<file path="src/rtl/trap_sequencer.sv">
// Machine-mode trap sequencer: error report -> CSR writes -> mtvec redirect.
// Freezes/flushes the pipeline during entry, returns to mepc on mret.
//
// Ports:
//   clk, rstn          clock, async active-low reset
//   error[3:0]         error code (0 = none)
//   error_info[31:0]   faulting value, written to mtval
//   error_pc[31:0]     faulting PC, written to mepc
//   mret_wb            mret retired in WB this cycle
//   mtvec_in[31:0]     current mtvec from the CSR file
//   mepc_in[31:0]      current mepc from the CSR file
//   freeze, flush      pipeline hold / clear
//   pc_redirect        one-cycle PC load strobe
//   redirect_pc[31:0]  PC to load when pc_redirect = 1
//   csr_we/waddr/wdata CSR write port
//   in_trap            a handler is executing
//   double_fault       sticky halt flag
//   trap_count[15:0]   saturating trap entry counter

module trap_sequencer #(
    parameter logic [11:0] MTVAL_ADDR  = 12'h343,
    parameter logic [11:0] MEPC_ADDR   = 12'h341,
    parameter logic [11:0] MCAUSE_ADDR = 12'h342
) (
    input  logic        clk,
    input  logic        rstn,
    input  logic [3:0]  error,
    input  logic [31:0] error_info,
    input  logic [31:0] error_pc,
    input  logic        mret_wb,
    input  logic [31:0] mtvec_in,
    input  logic [31:0] mepc_in,
    output logic        freeze,
    output logic        flush,
    output logic        pc_redirect,
    output logic [31:0] redirect_pc,
    output logic        csr_we,
    output logic [11:0] csr_waddr,
    output logic [31:0] csr_wdata,
    output logic        in_trap,
    output logic        double_fault,
    output logic [15:0] trap_count
);

    localparam logic [2:0] S_IDLE       = 3'd0;
    localparam logic [2:0] S_SET_MTVAL  = 3'd1;
    localparam logic [2:0] S_SET_MEPC   = 3'd2;
    localparam logic [2:0] S_SET_MCAUSE = 3'd3;
    localparam logic [2:0] S_REDIRECT   = 3'd4;
    localparam logic [2:0] S_HANDLER    = 3'd5;
    localparam logic [2:0] S_RETURN     = 3'd6;
    localparam logic [2:0] S_HALT       = 3'd7;

    logic [2:0]  state;
    logic [2:0]  state_nx;
    logic [3:0]  code_q;
    logic [31:0] info_q;
    logic [31:0] pc_q;
    logic [31:0] mcause;
    logic        take_trap;

    assign take_trap = (state == S_IDLE) && (error != 4'd0);

    // Architectural cause codes for the core's internal error classes;
    // unassigned codes land in the custom range starting at 24.
    always_comb begin
        mcause = 32'd24 + {28'd0, code_q};
        unique case (1'b1)
            (code_q == 4'd1): mcause = 32'd3;
            (code_q == 4'd2): mcause = 32'd24;
            (code_q == 4'd3): mcause = 32'd5;
            (code_q == 4'd4): mcause = 32'd2;
            default:          mcause = 32'd24 + {28'd0, code_q};
        endcase
    end

    always_comb begin
        state_nx = state;
        case (state)
            S_IDLE: begin
                if (error != 4'd0)
                    state_nx = S_SET_MTVAL;
            end
            S_SET_MTVAL:  state_nx = S_SET_MEPC;
            S_SET_MEPC:   state_nx = S_SET_MCAUSE;
            S_SET_MCAUSE: state_nx = S_REDIRECT;
            S_REDIRECT:   state_nx = S_HANDLER;
            S_HANDLER: begin
                // A fault inside the handler wins over a concurrent mret.
                if (error != 4'd0)
                    state_nx = S_HALT;
                else if (mret_wb)
                    state_nx = S_RETURN;
            end
            S_RETURN: state_nx = S_IDLE;
            S_HALT:   state_nx = S_HALT;
            default:  state_nx = S_IDLE;
        endcase
    end

    always_ff @(posedge clk or negedge rstn) begin
        if (!rstn) begin
            state <= S_IDLE;
        end else begin
            state <= state_nx;
        end
    end

    always_ff @(posedge clk or negedge rstn) begin
        if (!rstn) begin
            code_q <= 4'd0;
            info_q <= 32'd0;
            pc_q   <= 32'd0;
        end else if (take_trap) begin
            code_q <= error;
            info_q <= error_info;
            pc_q   <= error_pc;
        end
    end

    always_ff @(posedge clk or negedge rstn) begin
        if (!rstn) begin
            trap_count <= 16'd0;
        end else if (take_trap && (trap_count != 16'hFFFF)) begin
            trap_count <= trap_count + 16'd1;
        end
    end

    // HALT is only left through reset, so the state itself is the sticky flag.
    assign double_fault = (state == S_HALT);

    always_comb begin
        freeze      = 1'b0;
        flush       = 1'b0;
        pc_redirect = 1'b0;
        redirect_pc = 32'd0;
        csr_we      = 1'b0;
        csr_waddr   = 12'd0;
        csr_wdata   = 32'd0;
        in_trap     = 1'b0;
        case (state)
            S_SET_MTVAL: begin
                freeze    = 1'b1;
                flush     = 1'b1;
                csr_we    = 1'b1;
                csr_waddr = MTVAL_ADDR;
                csr_wdata = info_q;
            end
            S_SET_MEPC: begin
                freeze    = 1'b1;
                flush     = 1'b1;
                csr_we    = 1'b1;
                csr_waddr = MEPC_ADDR;
                csr_wdata = pc_q;
            end
            S_SET_MCAUSE: begin
                freeze    = 1'b1;
                flush     = 1'b1;
                csr_we    = 1'b1;
                csr_waddr = MCAUSE_ADDR;
                csr_wdata = mcause;
            end
            S_REDIRECT: begin
                // Direct mode only: mode bits of mtvec are masked off.
                flush       = 1'b1;
                pc_redirect = 1'b1;
                redirect_pc = mtvec_in & 32'hFFFF_FFFC;
            end
            S_HANDLER: begin
                in_trap = 1'b1;
            end
            S_RETURN: begin
                flush       = 1'b1;
                pc_redirect = 1'b1;
                redirect_pc = mepc_in & 32'hFFFF_FFFC;
            end
            S_HALT: begin
                freeze  = 1'b1;
                in_trap = 1'b1;
            end
            default: begin
                freeze = 1'b0;
            end
        endcase
    end

endmodule

</file>
<file path="config.mk">
export PLATFORM = asap7
export DESIGN_NAME = trap_sequencer
export DESIGN_NICKNAME = d
export VERILOG_FILES = /design/src/rtl/trap_sequencer.sv
export SDC_FILE = /design/constraint.sdc
export NUM_CORES = 1
export LEC_CHECK = 0
export BUFFER_PORTS_ARGS = -buffer_cell BUFx2_ASAP7_75t_R
export CORE_ASPECT_RATIO = 0.7
export CORE_UTILIZATION = 45
export CORNER = WC
export CTS_CLUSTER_DIAMETER = 5
export DETAILED_ROUTE_END_ITERATION = 6
export PLACE_DENSITY = 0.78
export SYNTH_ARGS = -nofsm -noshare
export SYNTH_HDL_FRONTEND = slang
export SYNTH_SLANG_ARGS = --single-unit
export TNS_END_PERCENT = 10
</file>
<file path="constraint.sdc">
# times in ps, capacitances in fF
create_clock -name clk -period 390 [get_ports clk]
set_input_delay 19.5 -clock clk [delete_from_list [all_inputs] [get_ports clk]]
set_output_delay 19.5 -clock clk [all_outputs]
set_load 5 [all_outputs]
</file>
### After elaboration in Yosys (flattened, before gate mapping)

Index checks and enable logic that the tools add are counted.

* bits in registers: 87
* bits of input ports: 135
* output and inout bits: 98
* word-level logic and storage cells: 44

* add/subtract/negate cells: 2
* equality and inequality tests: 14
* multiplexer cells: 13
* reduce and logical (&&, ||, !) cells: 10

Operators with widths (count)
* 32-bit case mux with 3 select lines: 1
* 32-bit case mux with 2 select lines: 1
* 10-bit case mux with 3 select lines: 1
* 3-bit case mux with 8 select lines: 1
* 6-bit case mux with 4 select lines: 1
* 16-bit by 1-bit adder with 16-bit output (second input constant): 1
* 16-bit != test (second input constant): 1
* 3-bit equality test (second input constant): 4
* 3-bit two-way mux: 3
* 4-bit by 2-bit equality test with 1-bit output (second input constant): 2
* 5-bit by 4-bit adder with 6-bit output (first input constant): 1
* 3-bit by 2-bit equality test with 1-bit output (second input constant): 2
* 1-bit two-way mux: 5
* 5-bit OR reduction: 1
* 4-bit by 1-bit equality test with 1-bit output (second input constant): 1
* 4-bit by 3-bit equality test with 1-bit output (second input constant): 1
* 4-bit nonzero test: 1
* 2-bit OR reduction: 2
* 4-bit OR reduction: 1
* 3-bit by 1-bit equality test with 1-bit output (second input constant): 1
* 3-bit logical NOT: 1
* 3-bit != test (second input constant): 1
* 3-bit OR reduction: 1
* 1-bit logical AND: 2
* other kinds (2): 2

### Depth between registers and ports, before layout

Gate-level depths: netlist of run 1.

* depth after elaboration: 3
* gate-level depth with buffers: 6
* depth with buffers taken out: 4

### Worst setup path before layout of run 1

Ideal clock, no wire load.

* kind: reg2reg
* start point: reg trap_count[1]
* end point: reg trap_count[1]
* library setup time: 40.4 ps
* data arrival time: 359.8 ps
* required time: 349.6 ps
* slack: -10.2 ps
* cell stages (with the launch flop): 5
* buffers on the path: 0
* period minus slack after synthesis: 400.2 ps
* cell sequence: DFFASRHQNx1 OR4x1 OR5x1 OA211x2 XNOR2x1

* cells in the longest elaborated chain, start to end: 2
* elaborated cells on any way between the ends: 3
* classes of those cells: add/sub (1); eq/ne (1); reduce/logical (1)

Ends and longest elaborated chain
* start, declared: RTL line 42 `output logic [15:0] trap_count`
* start signal, assigned: RTL line 125 `trap_count <= trap_count + 16'd1;`
* parallel branches: the longest is 2 deep, another holds 16-bit by 1-bit adder with 16-bit output

Several ways; the timed one is not identified.
A chain may end at the register's enable or synchronous reset.

### Worst setup path after layout of run 1

* start point: reg state[1]
* end point: out csr_wdata[8]

* cells in the longest elaborated chain, start to end: 2
* elaborated cells on any way between the ends: 4
* classes of those cells: eq/ne (3); mux (1)

Ends and longest elaborated chain
* start, declared: RTL line 54 `logic [2:0] state;`
* start signal, assigned: RTL line 105 `state <= state_nx;`
* 3-bit by 2-bit equality test with 1-bit output or 3-bit by 1-bit equality test with 1-bit output (tied branches): RTL line 141 `case (state)`
* 32-bit case mux with 3 select lines *: RTL line 141
* end, declared: RTL line 39 `output logic [31:0] csr_wdata,`

Every way passes the cells marked *; elsewhere a longest branch is shown, timed or not.

==> impl_metrics.csv, run 1 <==
group,metric,value,unit
run_status,outcome,"finished with violations",
run_status,violations,"setup timing",
global_routing,track_usage,11.9,%
timing,period_share,120,%
global_routing,gr-total-overflow,0,
route,m2_length,746,um
logic_synthesis,yosysTopAreaCellShare,45.3,%
placed_design,dp_hpwl,1420,um
power,p_int,0.731,mW
cts,cts_max_path_buffers,2,
placed_design,gp_congestion,0.569,
power,p_seq_share,33.1,%
route,routed_wl,2180,um
timing,setup_ws,-77.1,ps
finish,nNetsFinal,1175,
finish,layout-drive-gt1-share,55.6,%
route,dr.pass1.iters,6,
finish,area.growth.synth_to_final,56.8,%
route,vias_per_cell,6.34,
logic_synthesis,syn_inst,520,
worst_setup_path,crit_path_cell_trace,"BUFx10 > INVx3 > OR3x1 > BUFx6f > OAI22x1 > BUFx3",
cts,htreeDepth,3,
timing,finalMaxSlewViolations,0,
worst_setup_path,end_kind,"output port",
power,swShare,41.1,%
timing,finalHoldViolations,0,
power,p_clk_share,9.8,%
floorplan,dieArea,217,um^2
timing,max_freq,2.14,GHz
logic_synthesis,ys.flop_type,"DFFASRHQNx1",
floorplan,initial_core_util,45.7,%
power,ir_drop,6.99,mV
timing,slew_headroom,63.2,%
finish,diodes,0,
cts,clock-sinks,87,
logic_synthesis,netlist_area,72.7,um^2
logic_synthesis,yosysTopAreaCell,"DFFASRHQNx1",
worst_setup_path,crit_slowest_cell,"DFFASRHQNx1",
cts,cts_tree,"built",
power,leakage,1360,nW
power,powerDensity,10900,nW/um^2
cts,clk_latency,97,ps
worst_setup_path,critical_path_peak_fanout,13,
floorplan,fp.dieH,12.6,um
global_routing,grt_max_degree,49,
logic_synthesis,yosysUniqueCellTypes,32,
flow_run,maxCapViolCount,0,
worst_setup_path,crit_type,"register to output port",
logic_synthesis,ys_ff_latch,87,
timing,rsz0062_at_grt,"true",
hold_path,min-delay-path-class,"primary input to register",
worst_setup_path,max_stage_delay,104,ps
worst_setup_path,worst-path-buf-inv,4,
route,ant_nets,0,
route,vias,7120,
worst_setup_path,start_kind,"register",
placed_design,place_area,94.7,um^2
cts,clk_pin_slew,40,ps
timing,finalCriticalPeriod,467,ps
global_routing,grt_pass1_vias,6634,
global_routing,grt_pass1_wl,3370,um
route,wl_per_cell,1.94,um
timing,finalSetupViolCount,141,
floorplan,chipWidth,17.2,um
worst_setup_path,crit_family,"buffers and inverters",
route,route.detailed.drc,0,
route,drt-initial-drc-count,152,
route,wl_m4,321,um
power,switchingPower,0.511,mW
logic_synthesis,syn_area_per_cell,0.140,um^2
logic_synthesis,async_reset_ff_share,100,%
power,power,1.24,mW
cts,root_buffer,"BUFx4",
logic_synthesis,yosysSeqAreaShare,45.3,%
timing,tightest_slew,118,ps
cts,cts_buffers,9,
worst_setup_path,arrival,448,ps
placed_design,port_buffers,219,
logic_synthesis,synth_area_leaders,"DFFASRHQNx1, AO21x1, AND2x2",
floorplan,io-pin-count,233,
logic_synthesis,synth_common_cells,"AO21x1, DFFASRHQNx1, AND2x2",
finish,final_area,114,um^2
logic_synthesis,yosysMostFrequentCell,"AO21x1",
floorplan,row_count,39,
route,m3_length,1040,um
floorplan,core_area,159,um^2
timing,finClkSkew,7.82,ps
logic_synthesis,ys.warnings.count,1,
power,combPwrFrac,57.0,%
worst_setup_path,cp_data_required_time,371,ps
path summary, 6_finish.rpt:
path	depth (start not counted)	end	slack, ps	startpoint
max	6	csr_wdata[8]	-77	state[1]
min	4	info_q[8]	3	error_info[8]
max reg2reg	6	trap_count[5]	-37	state[1]
min reg2reg	2	info_q[4]	102	info_q[4]
max in group asynchronous	5	pc_q[27]	304	rstn
min in group asynchronous	5	trap_count[10]	20	rstn
per-layer routing:
layer	share of wire, %	global-route usage [%]	vias to the layer above
M1	-	-	2667
M2	34	26.7	3716
M3	48	24.0	642
M6	0	0	0
M5	3.2	2.81	0
M7	0	0	-
M4	15	5.09	95
power by group through the flow:
stage | sequential (mW) | clock [mW] | combinational (mW)
2_1_floorplan | 0.410 | 0 | 0.490
3_3_place_gp | 0.411 | 0 | 0.609
3_5_place_dp | 0.414 | 0 | 0.616
4_1_cts | 0.410 | 0.124 | 0.697
5_1_grt | 0.417 | 0.129 | 0.736
6_report | 0.412 | 0.122 | 0.709
worst register-to-register path, stage delays in order, from the launching register on:
cell         delay (ps)
DFFASRHQNx1         104
BUFx2                43
BUFx2                29
AND3x2               55
AND5x2               81
AND2x2               51
XNOR2x1              34
per-stage QoR:
| step | hold slack, ps | TNS [ps] | std cells | util [%] | worst slack [ps] |
|---|---|---|---|---|---|
| 3_3_place_gp | 55.7 | 0 | 898 | 59.5 | 2.31 |
| 3_5_place_dp | 56.0 | -3.13 | 898 | 59.5 | -2.04 |
| 2_1_floorplan | -8.75 | 0 | 614 | - | 0.560 |
| 6_report | 2.80 | -5795 | 1123 | 71.6 | -77.1 |
| 4_1_cts | 0.160 | -5588 | 1111 | 71.0 | -82.4 |
| 5_1_grt | 0.490 | -7466 | 1123 | 71.6 | -91.5 |
state kept, by name, summed over array words and instances (netlist names):
| name | flops |
|---|---|
| state | 3 |
| trap_count | 16 |
| code_q | 4 |
| info_q | 32 |
| pc_q | 32 |
final cells by class:
type,count,area (um^2)
clock inverters,5,0.714
fillers,704,45.2
well taps,78,2.27
flip-flops and latches,87,33.0
clock buffers,11,1.17
tie cells,96,4.20
multi-input cells,348,34.8
repair buffers,462,36.2
inverters,36,1.63
kinds of logic after synthesis:
group | after synthesis | synth area share (%)
compound gates | 151 | 21.5
xor+xnor | 12 | 2.75
buf+inv | 83 | 7.14
flops | 87 | 45.3
other cells | 2 | 0.120
simple gates | 185 | 23.1
placed cells by master, fill, tap and decap left out, types with 4 or more instances in the layout:
cell	synthesis	routed
TIELOx1	1	9
BUFx6f	1	13
BUFx2	42	393
NAND2x1	7	6
BUFx3	2	45
BUFx4	0	11
OAI22x1	27	27
TIEHIx1	1	87
BUFx4f	2	5
DFFASRHQNx1	87	87
OR5x1	4	4
AND3x1	16	14
OR3x1	9	8
XNOR2x2	7	7
AO22x1	4	4
OR2x2	4	4
AO21x1	98	98
NOR2x1	65	65
AND2x2	69	65
INVx1	36	34
XNOR2x1	5	5
OA21x2	7	7
OR4x1	4	4
OA211x2	7	7
timing repair:
| action | in CTS | in global routing |
|---|---|---|
| hold buffers | 184 | 12 |
| setup endpoints to repair | 71 | 150 |
| pin swaps | 17 | 3 |
| cloned | 4 | 0 |
| setup buffers | 9 | 0 |
| endpoints found under the hold margin | 116 | 12 |
No activity file was read; power rests on OpenSTA's default activity.
==> run 2: changes to the inputs <==
RECOVER_POWER = 25   (was default)
==> impl_metrics.csv, run 2 (synthesis gave the netlist of run 1 again) <==
group,metric,value,unit
floorplan,chipWidth,17.2,um
route,wl_m4,321,um
finish,fin_cells,1123,
run_status,outcome,"finished with violations",
global_routing,grt_max_degree,49,
worst_setup_path,start_kind,"register",
power,leakage,1360,nW
finish,area.growth.synth_to_final,56.7,%
cts,cts_tree,"built",
global_routing,grt_pass1_wl,3370,um
global_routing,gr-total-overflow,0,
timing,finalSetupViolCount,141,
floorplan,fp.dieH,12.6,um
timing,finalMaxSlewViolations,0,
route,vias_per_cell,6.34,
global_routing,track_usage,11.9,%
floorplan,io-pin-count,233,
worst_setup_path,end_kind,"output port",
placed_design,gp_congestion,0.569,
floorplan,initial_core_util,45.7,%
route,m2_length,746,um
cts,cts_max_path_buffers,2,
worst_setup_path,critical_path_peak_fanout,13,
finish,layout_commonest_cell,"BUFx2",
cts,clk_latency,97,ps
cts,clk_pin_slew,40,ps
route,ant_nets,0,
timing,finalCriticalPeriod,467,ps
finish,layout-drive-gt1-share,55.6,%
flow_run,maxCapViolCount,0,
route,wl_per_cell,1.94,um
worst_setup_path,cp_data_required_time,371,ps
cts,cts_buffers,9,
global_routing,grt_pass1_vias,6634,
cts,root_buffer,"BUFx4",
timing,tightest_slew,187,ps
route,routed_wl,2180,um
placed_design,dp_hpwl,1420,um
route,dr.pass1.iters,6,
run_status,violations,"setup timing",
finish,fin_util,71.6,%
finish,diodes,0,
cts,clock-sinks,87,
timing,rsz0062_at_grt,"true",
worst_setup_path,crit_slowest_cell,"DFFASRHQNx1",
floorplan,dieArea,217,um^2
route,highest_layer,"M5",
finish,reg_top3,"info_q: 32 flops, pc_q: 32 flops, trap_count: 16 flops",
finish,nNetsFinal,1175,
timing,finClkSkew,7.82,ps
placed_design,port_buffers,219,
finish,nFillCells,707,
cts,htreeDepth,3,
timing,slew_headroom,41.6,%
hold_path,min-delay-path-class,"primary input to register",
timing,finalHoldViolations,0,
power,powerDensity,10900,nW/um^2
finish,final_cell_mix,"BUFx2, AO21x1, DFFASRHQNx1, TIEHIx1",
route,drt-initial-drc-count,155,
power,ir_drop,6.99,mV
worst_setup_path,arrival,448,ps
floorplan,core_area,159,um^2
floorplan,row_count,39,
worst_setup_path,crit_type,"register to output port",
route,vias,7117,
placed_design,placedCellCount,898,
timing,period_share,120,%
timing,setup_ws,-77.1,ps
timing,max_freq,2.14,GHz
worst_setup_path,crit_path_cell_trace,"BUFx10 > INVx3 > OR3x1 > BUFx6f > OAI22x1 > BUFx3",
route,route.detailed.drc,0,
worst_setup_path,max_stage_delay,104,ps
route,m3_length,1040,um
[run 2: cell types whose count changed in the layout (fill, tap and decap cells not counted)]
cell / change
BUFx3: -1
BUFx2: +2
BUFx6f: -1
[run 2: stage by stage]
step | setup slack [ps] | instance area (um^2) | TNS, ps | hold WS (ps) | power, mW
2_1_floorplan | 0.560 | 76.8 | 0 | -8.75 | 0.900
3_3_place_gp | 2.31 | 94.7 | 0 | 55.7 | 1.02
3_5_place_dp | -2.04 | 94.7 | -3.13 | 56.0 | 1.03
4_1_cts | -82.4 | 113 | -5588 | 0.160 | 1.23
5_1_grt | -91.5 | 114 | -7466 | 0.490 | 1.28
6_report | -77.1 | 114 | -5794 | 2.80 | 1.24
[run 2: layer usage]
layer	track usage, %	vias up
M1	-	2667
M5	2.81	0
M4	5.09	95
M7	0	-
M6	0	0
M2	26.7	3713
M3	24.0	642
[run 2: repair_timing]
action / 4_1_cts / 5_1_grt
pin swaps: 17 / 3
cloned: 4 / 0
endpoints found under the setup margin: 71 / 150
setup buffers: 9 / 0
hold buffers: 184 / 12
endpoints found under the hold margin: 116 / 12
[run 2: report_power, final]
part | internal, mW | leakage (nW) | switching (mW)
logic | 0.350 | 1120 | 0.357
clock network | 0.0477 | 27.5 | 0.0747
registers | 0.333 | 211 | 0.0792
total | 0.730 | 1360 | 0.511
[run 2: final timing paths]
path | startpoint | endpoint | slack (ps) | cells after the start
max | state[1] | csr_wdata[8] | -77 | 6
min | error_info[8] | info_q[8] | 3 | 4
max reg2reg | state[1] | trap_count[5] | -37 | 6
min reg2reg | info_q[4] | info_q[4] | 102 | 2
max in group asynchronous | rstn | pc_q[5] | 282 | 5
min in group asynchronous | rstn | trap_count[9] | 25 | 5
[run 2: critical path, delay by kind of cell (launching register included)]
kind / cells / cell delay [ps]
AO/OA/AOI/OAI: 1 / 30
AND/OR/NAND/NOR: 1 / 61
buffers and inverters: 4 / 152
flip-flops: 1 / 104
[run 2: cell type report]
cell class	count	area (um^2)	share of cell area (%)
tie cells	96	4.20	3.68
clock buffers	11	1.17	1.02
well taps	78	2.27	2.00
multi-input cells	348	34.8	30.6
repair buffers	462	36.2	31.7
flip-flops and latches	87	33.0	28.9
clock inverters	5	0.714	0.627
inverters	36	1.63	1.43
==> run 3: changes to the inputs <==
CORE_MARGIN = 1.2   (was default)
==> impl_metrics.csv, run 3 (synthesis gave the netlist of run 1 again) <==
group,metric,value,unit
worst_setup_path,crit_type,"register to output port",
route,drt-initial-drc-count,165,
placed_design,place_area,94.6,um^2
route,dr.pass1.iters,4,
route,wl_per_cell,1.95,um
placed_design,port_buffers,219,
floorplan,chipWidth,17.6,um
route,vias_per_cell,6.35,
timing,rsz0062_at_grt,"true",
timing,finClkSkew,7.65,ps
cts,cts_buffers,9,
route,route.detailed.drc,0,
timing,finalHoldViolations,0,
timing,max_freq,2.07,GHz
timing,period_share,124,%
placed_design,place_worst_setup_slack,11.7,ps
timing,setup_ws,-92.3,ps
worst_setup_path,r2r_cells,7,
worst_setup_path,r2r-start,"state[1]",
power,combPwrFrac,55.9,%
cts,clk_latency,97,ps
placed_design,dp_hpwl,1470,um
floorplan,io-pin-count,233,
power,power,1.21,mW
power,swShare,41.4,%
cts,cts_tree,"built",
worst_setup_path,worst-path-buf-inv,3,
finish,final_area,113,um^2
finish,reg_top3,"info_q: 32 flops, pc_q: 32 flops, trap_count: 16 flops",
power,switchingPower,0.499,mW
worst_setup_path,rrSetupSlack,-17,ps
finish,layout-drive-gt1-share,55.1,%
cts,htreeDepth,3,
finish,diodes,0,
hold_path,min-delay-path-class,"primary input to register",
timing,tightest_slew,214,ps
finish,layout_commonest_cell,"BUFx2",
power,p_seq_share,34.0,%
worst_setup_path,worst_r2r_endpoint,"pc_q[0]",
finish,nFillCells,735,
hold_path,min_to,"info_q[0]",
hold_path,hold_depth,4,
timing,finalMaxSlewViolations,0,
run_status,violations,"setup timing",
route,vias,7084,
global_routing,gr-total-overflow,0,
timing,finalCriticalPeriod,482,ps
timing,whs,5.39,ps
power,p_int,0.705,mW
finish,fin_util,72.7,%
worst_setup_path,critical_path_peak_fanout,13,
worst_setup_path,cp_data_required_time,371,ps
worst_setup_path,end_kind,"output port",
floorplan,row_count,38,
floorplan,dieArea,229,um^2
finish,area.growth.synth_to_final,55.0,%
global_routing,grt_max_degree,48,
global_routing,grt_pass1_vias,6753,
global_routing,grt_pass1_wl,3270,um
timing,slew_headroom,33.1,%
cts,root_buffer,"BUFx4",
floorplan,fp.dieH,13.0,um
power,p_clk_share,10.1,%
cts,cts_max_path_buffers,2,
finish,nNetsFinal,1169,
placed_design,gp_congestion,0.605,
global_routing,track_usage,11.1,%
worst_setup_path,start_kind,"register",
placed_design,placedCellCount,897,
hold_path,hp-start,"error_info[0]",
worst_setup_path,crit_slowest_cell,"DFFASRHQNx1",
worst_setup_path,crit_family,"buffers and inverters",
worst_setup_path,max_stage_delay,116,ps
timing,finalSetupViolCount,79,
worst_setup_path,arrival,463,ps
cts,clk_pin_slew,42,ps
cts,clock-sinks,87,
timing,finalSetupTns,-4907,ps
finish,fin_cells,1115,
power,ir_drop,7.04,mV
finish,final_cell_mix,"BUFx2, AO21x1, DFFASRHQNx1, TIEHIx1, AND2x2",
floorplan,initial_core_util,46.9,%
flow_run,maxCapViolCount,0,
route,ant_nets,0,
worst_setup_path,crit_path_cell_trace,"BUFx3 > OR3x1 > BUFx6f > OAI22x1 > BUFx2",
power,leakage,1320,nW
floorplan,core_area,155,um^2
power,powerDensity,10700,nW/um^2
run_status,outcome,"finished with violations",
route,routed_wl,2180,um
[run 3: changes by cell type in the layout (fill, tap and decap cells not counted), sizes merged]
cell	previous run	this run
BUF	473	467
INV	40	39
CKINVDC	1	2
[run 3: how the worst max path moves through the flow]
stage / startpoint / endpoint / slack (ps) / cells after the start
global placement: state[1] / csr_wdata[12] / 15 / 5
finish: state[1] / csr_wdata[13] / -92 / 5
detailed placement: state[1] / redirect_pc[9] / 12 / 6
CTS: state[1] / csr_wdata[3] / -90 / 6
global route: state[1] / csr_wdata[13] / -110 / 5
floorplan: state[0] / csr_wdata[11] / 0.6 / 5
[run 3: worst register-to-register path, stage delays in order (launching register included)]
cell and delay, ps:
DFFASRHQNx1 109, BUFx2 40, AND3x2 56, AND2x4 51, BUFx3 58, NOR2x1 24, AO21x1 35, BUFx2 28
[run 3: per-layer routing]
layer / up-vias / wire, um / GRT usage, %
M3: 632 / 1030 / 22.8
M2: 3685 / 702 / 23.6
M1: 2656 / - / -
M7: - / 0 / 0
M4: 107 / 346 / 4.86
M6: 2 / 0 / 0
M5: 2 / 98 / 2.88
[run 3: what timing repair did]
item                                   4_1_cts  5_1_grt
cloned                                       0        2
hold buffers                               183       16
setup buffers                                0        2
setup endpoints to repair                   72      120
pin swaps                                    0       10
endpoints found under the hold margin      116       30
[run 3: final cells by class]
class                   count  area (um^2)  share of cell area (%)
repair buffers            456         35.0                    31.0
multi-input cells         348         34.6                    30.7
flip-flops and latches     87         33.0                    29.3
tie cells                  96         4.20                    3.72
well taps                  76         2.22                    1.97
inverters                  36         1.66                    1.47
clock buffers              11         1.17                    1.03
clock inverters             5        0.889                   0.789
[run 3: power by group through the flow]
stage	sequential (mW)	clock (mW)	combinational, mW
global route	0.415	0.130	0.703
detailed placement	0.414	0	0.615
global placement	0.411	0	0.607
finish	0.410	0.121	0.675
CTS	0.409	0.123	0.655
floorplan	0.410	0	0.490
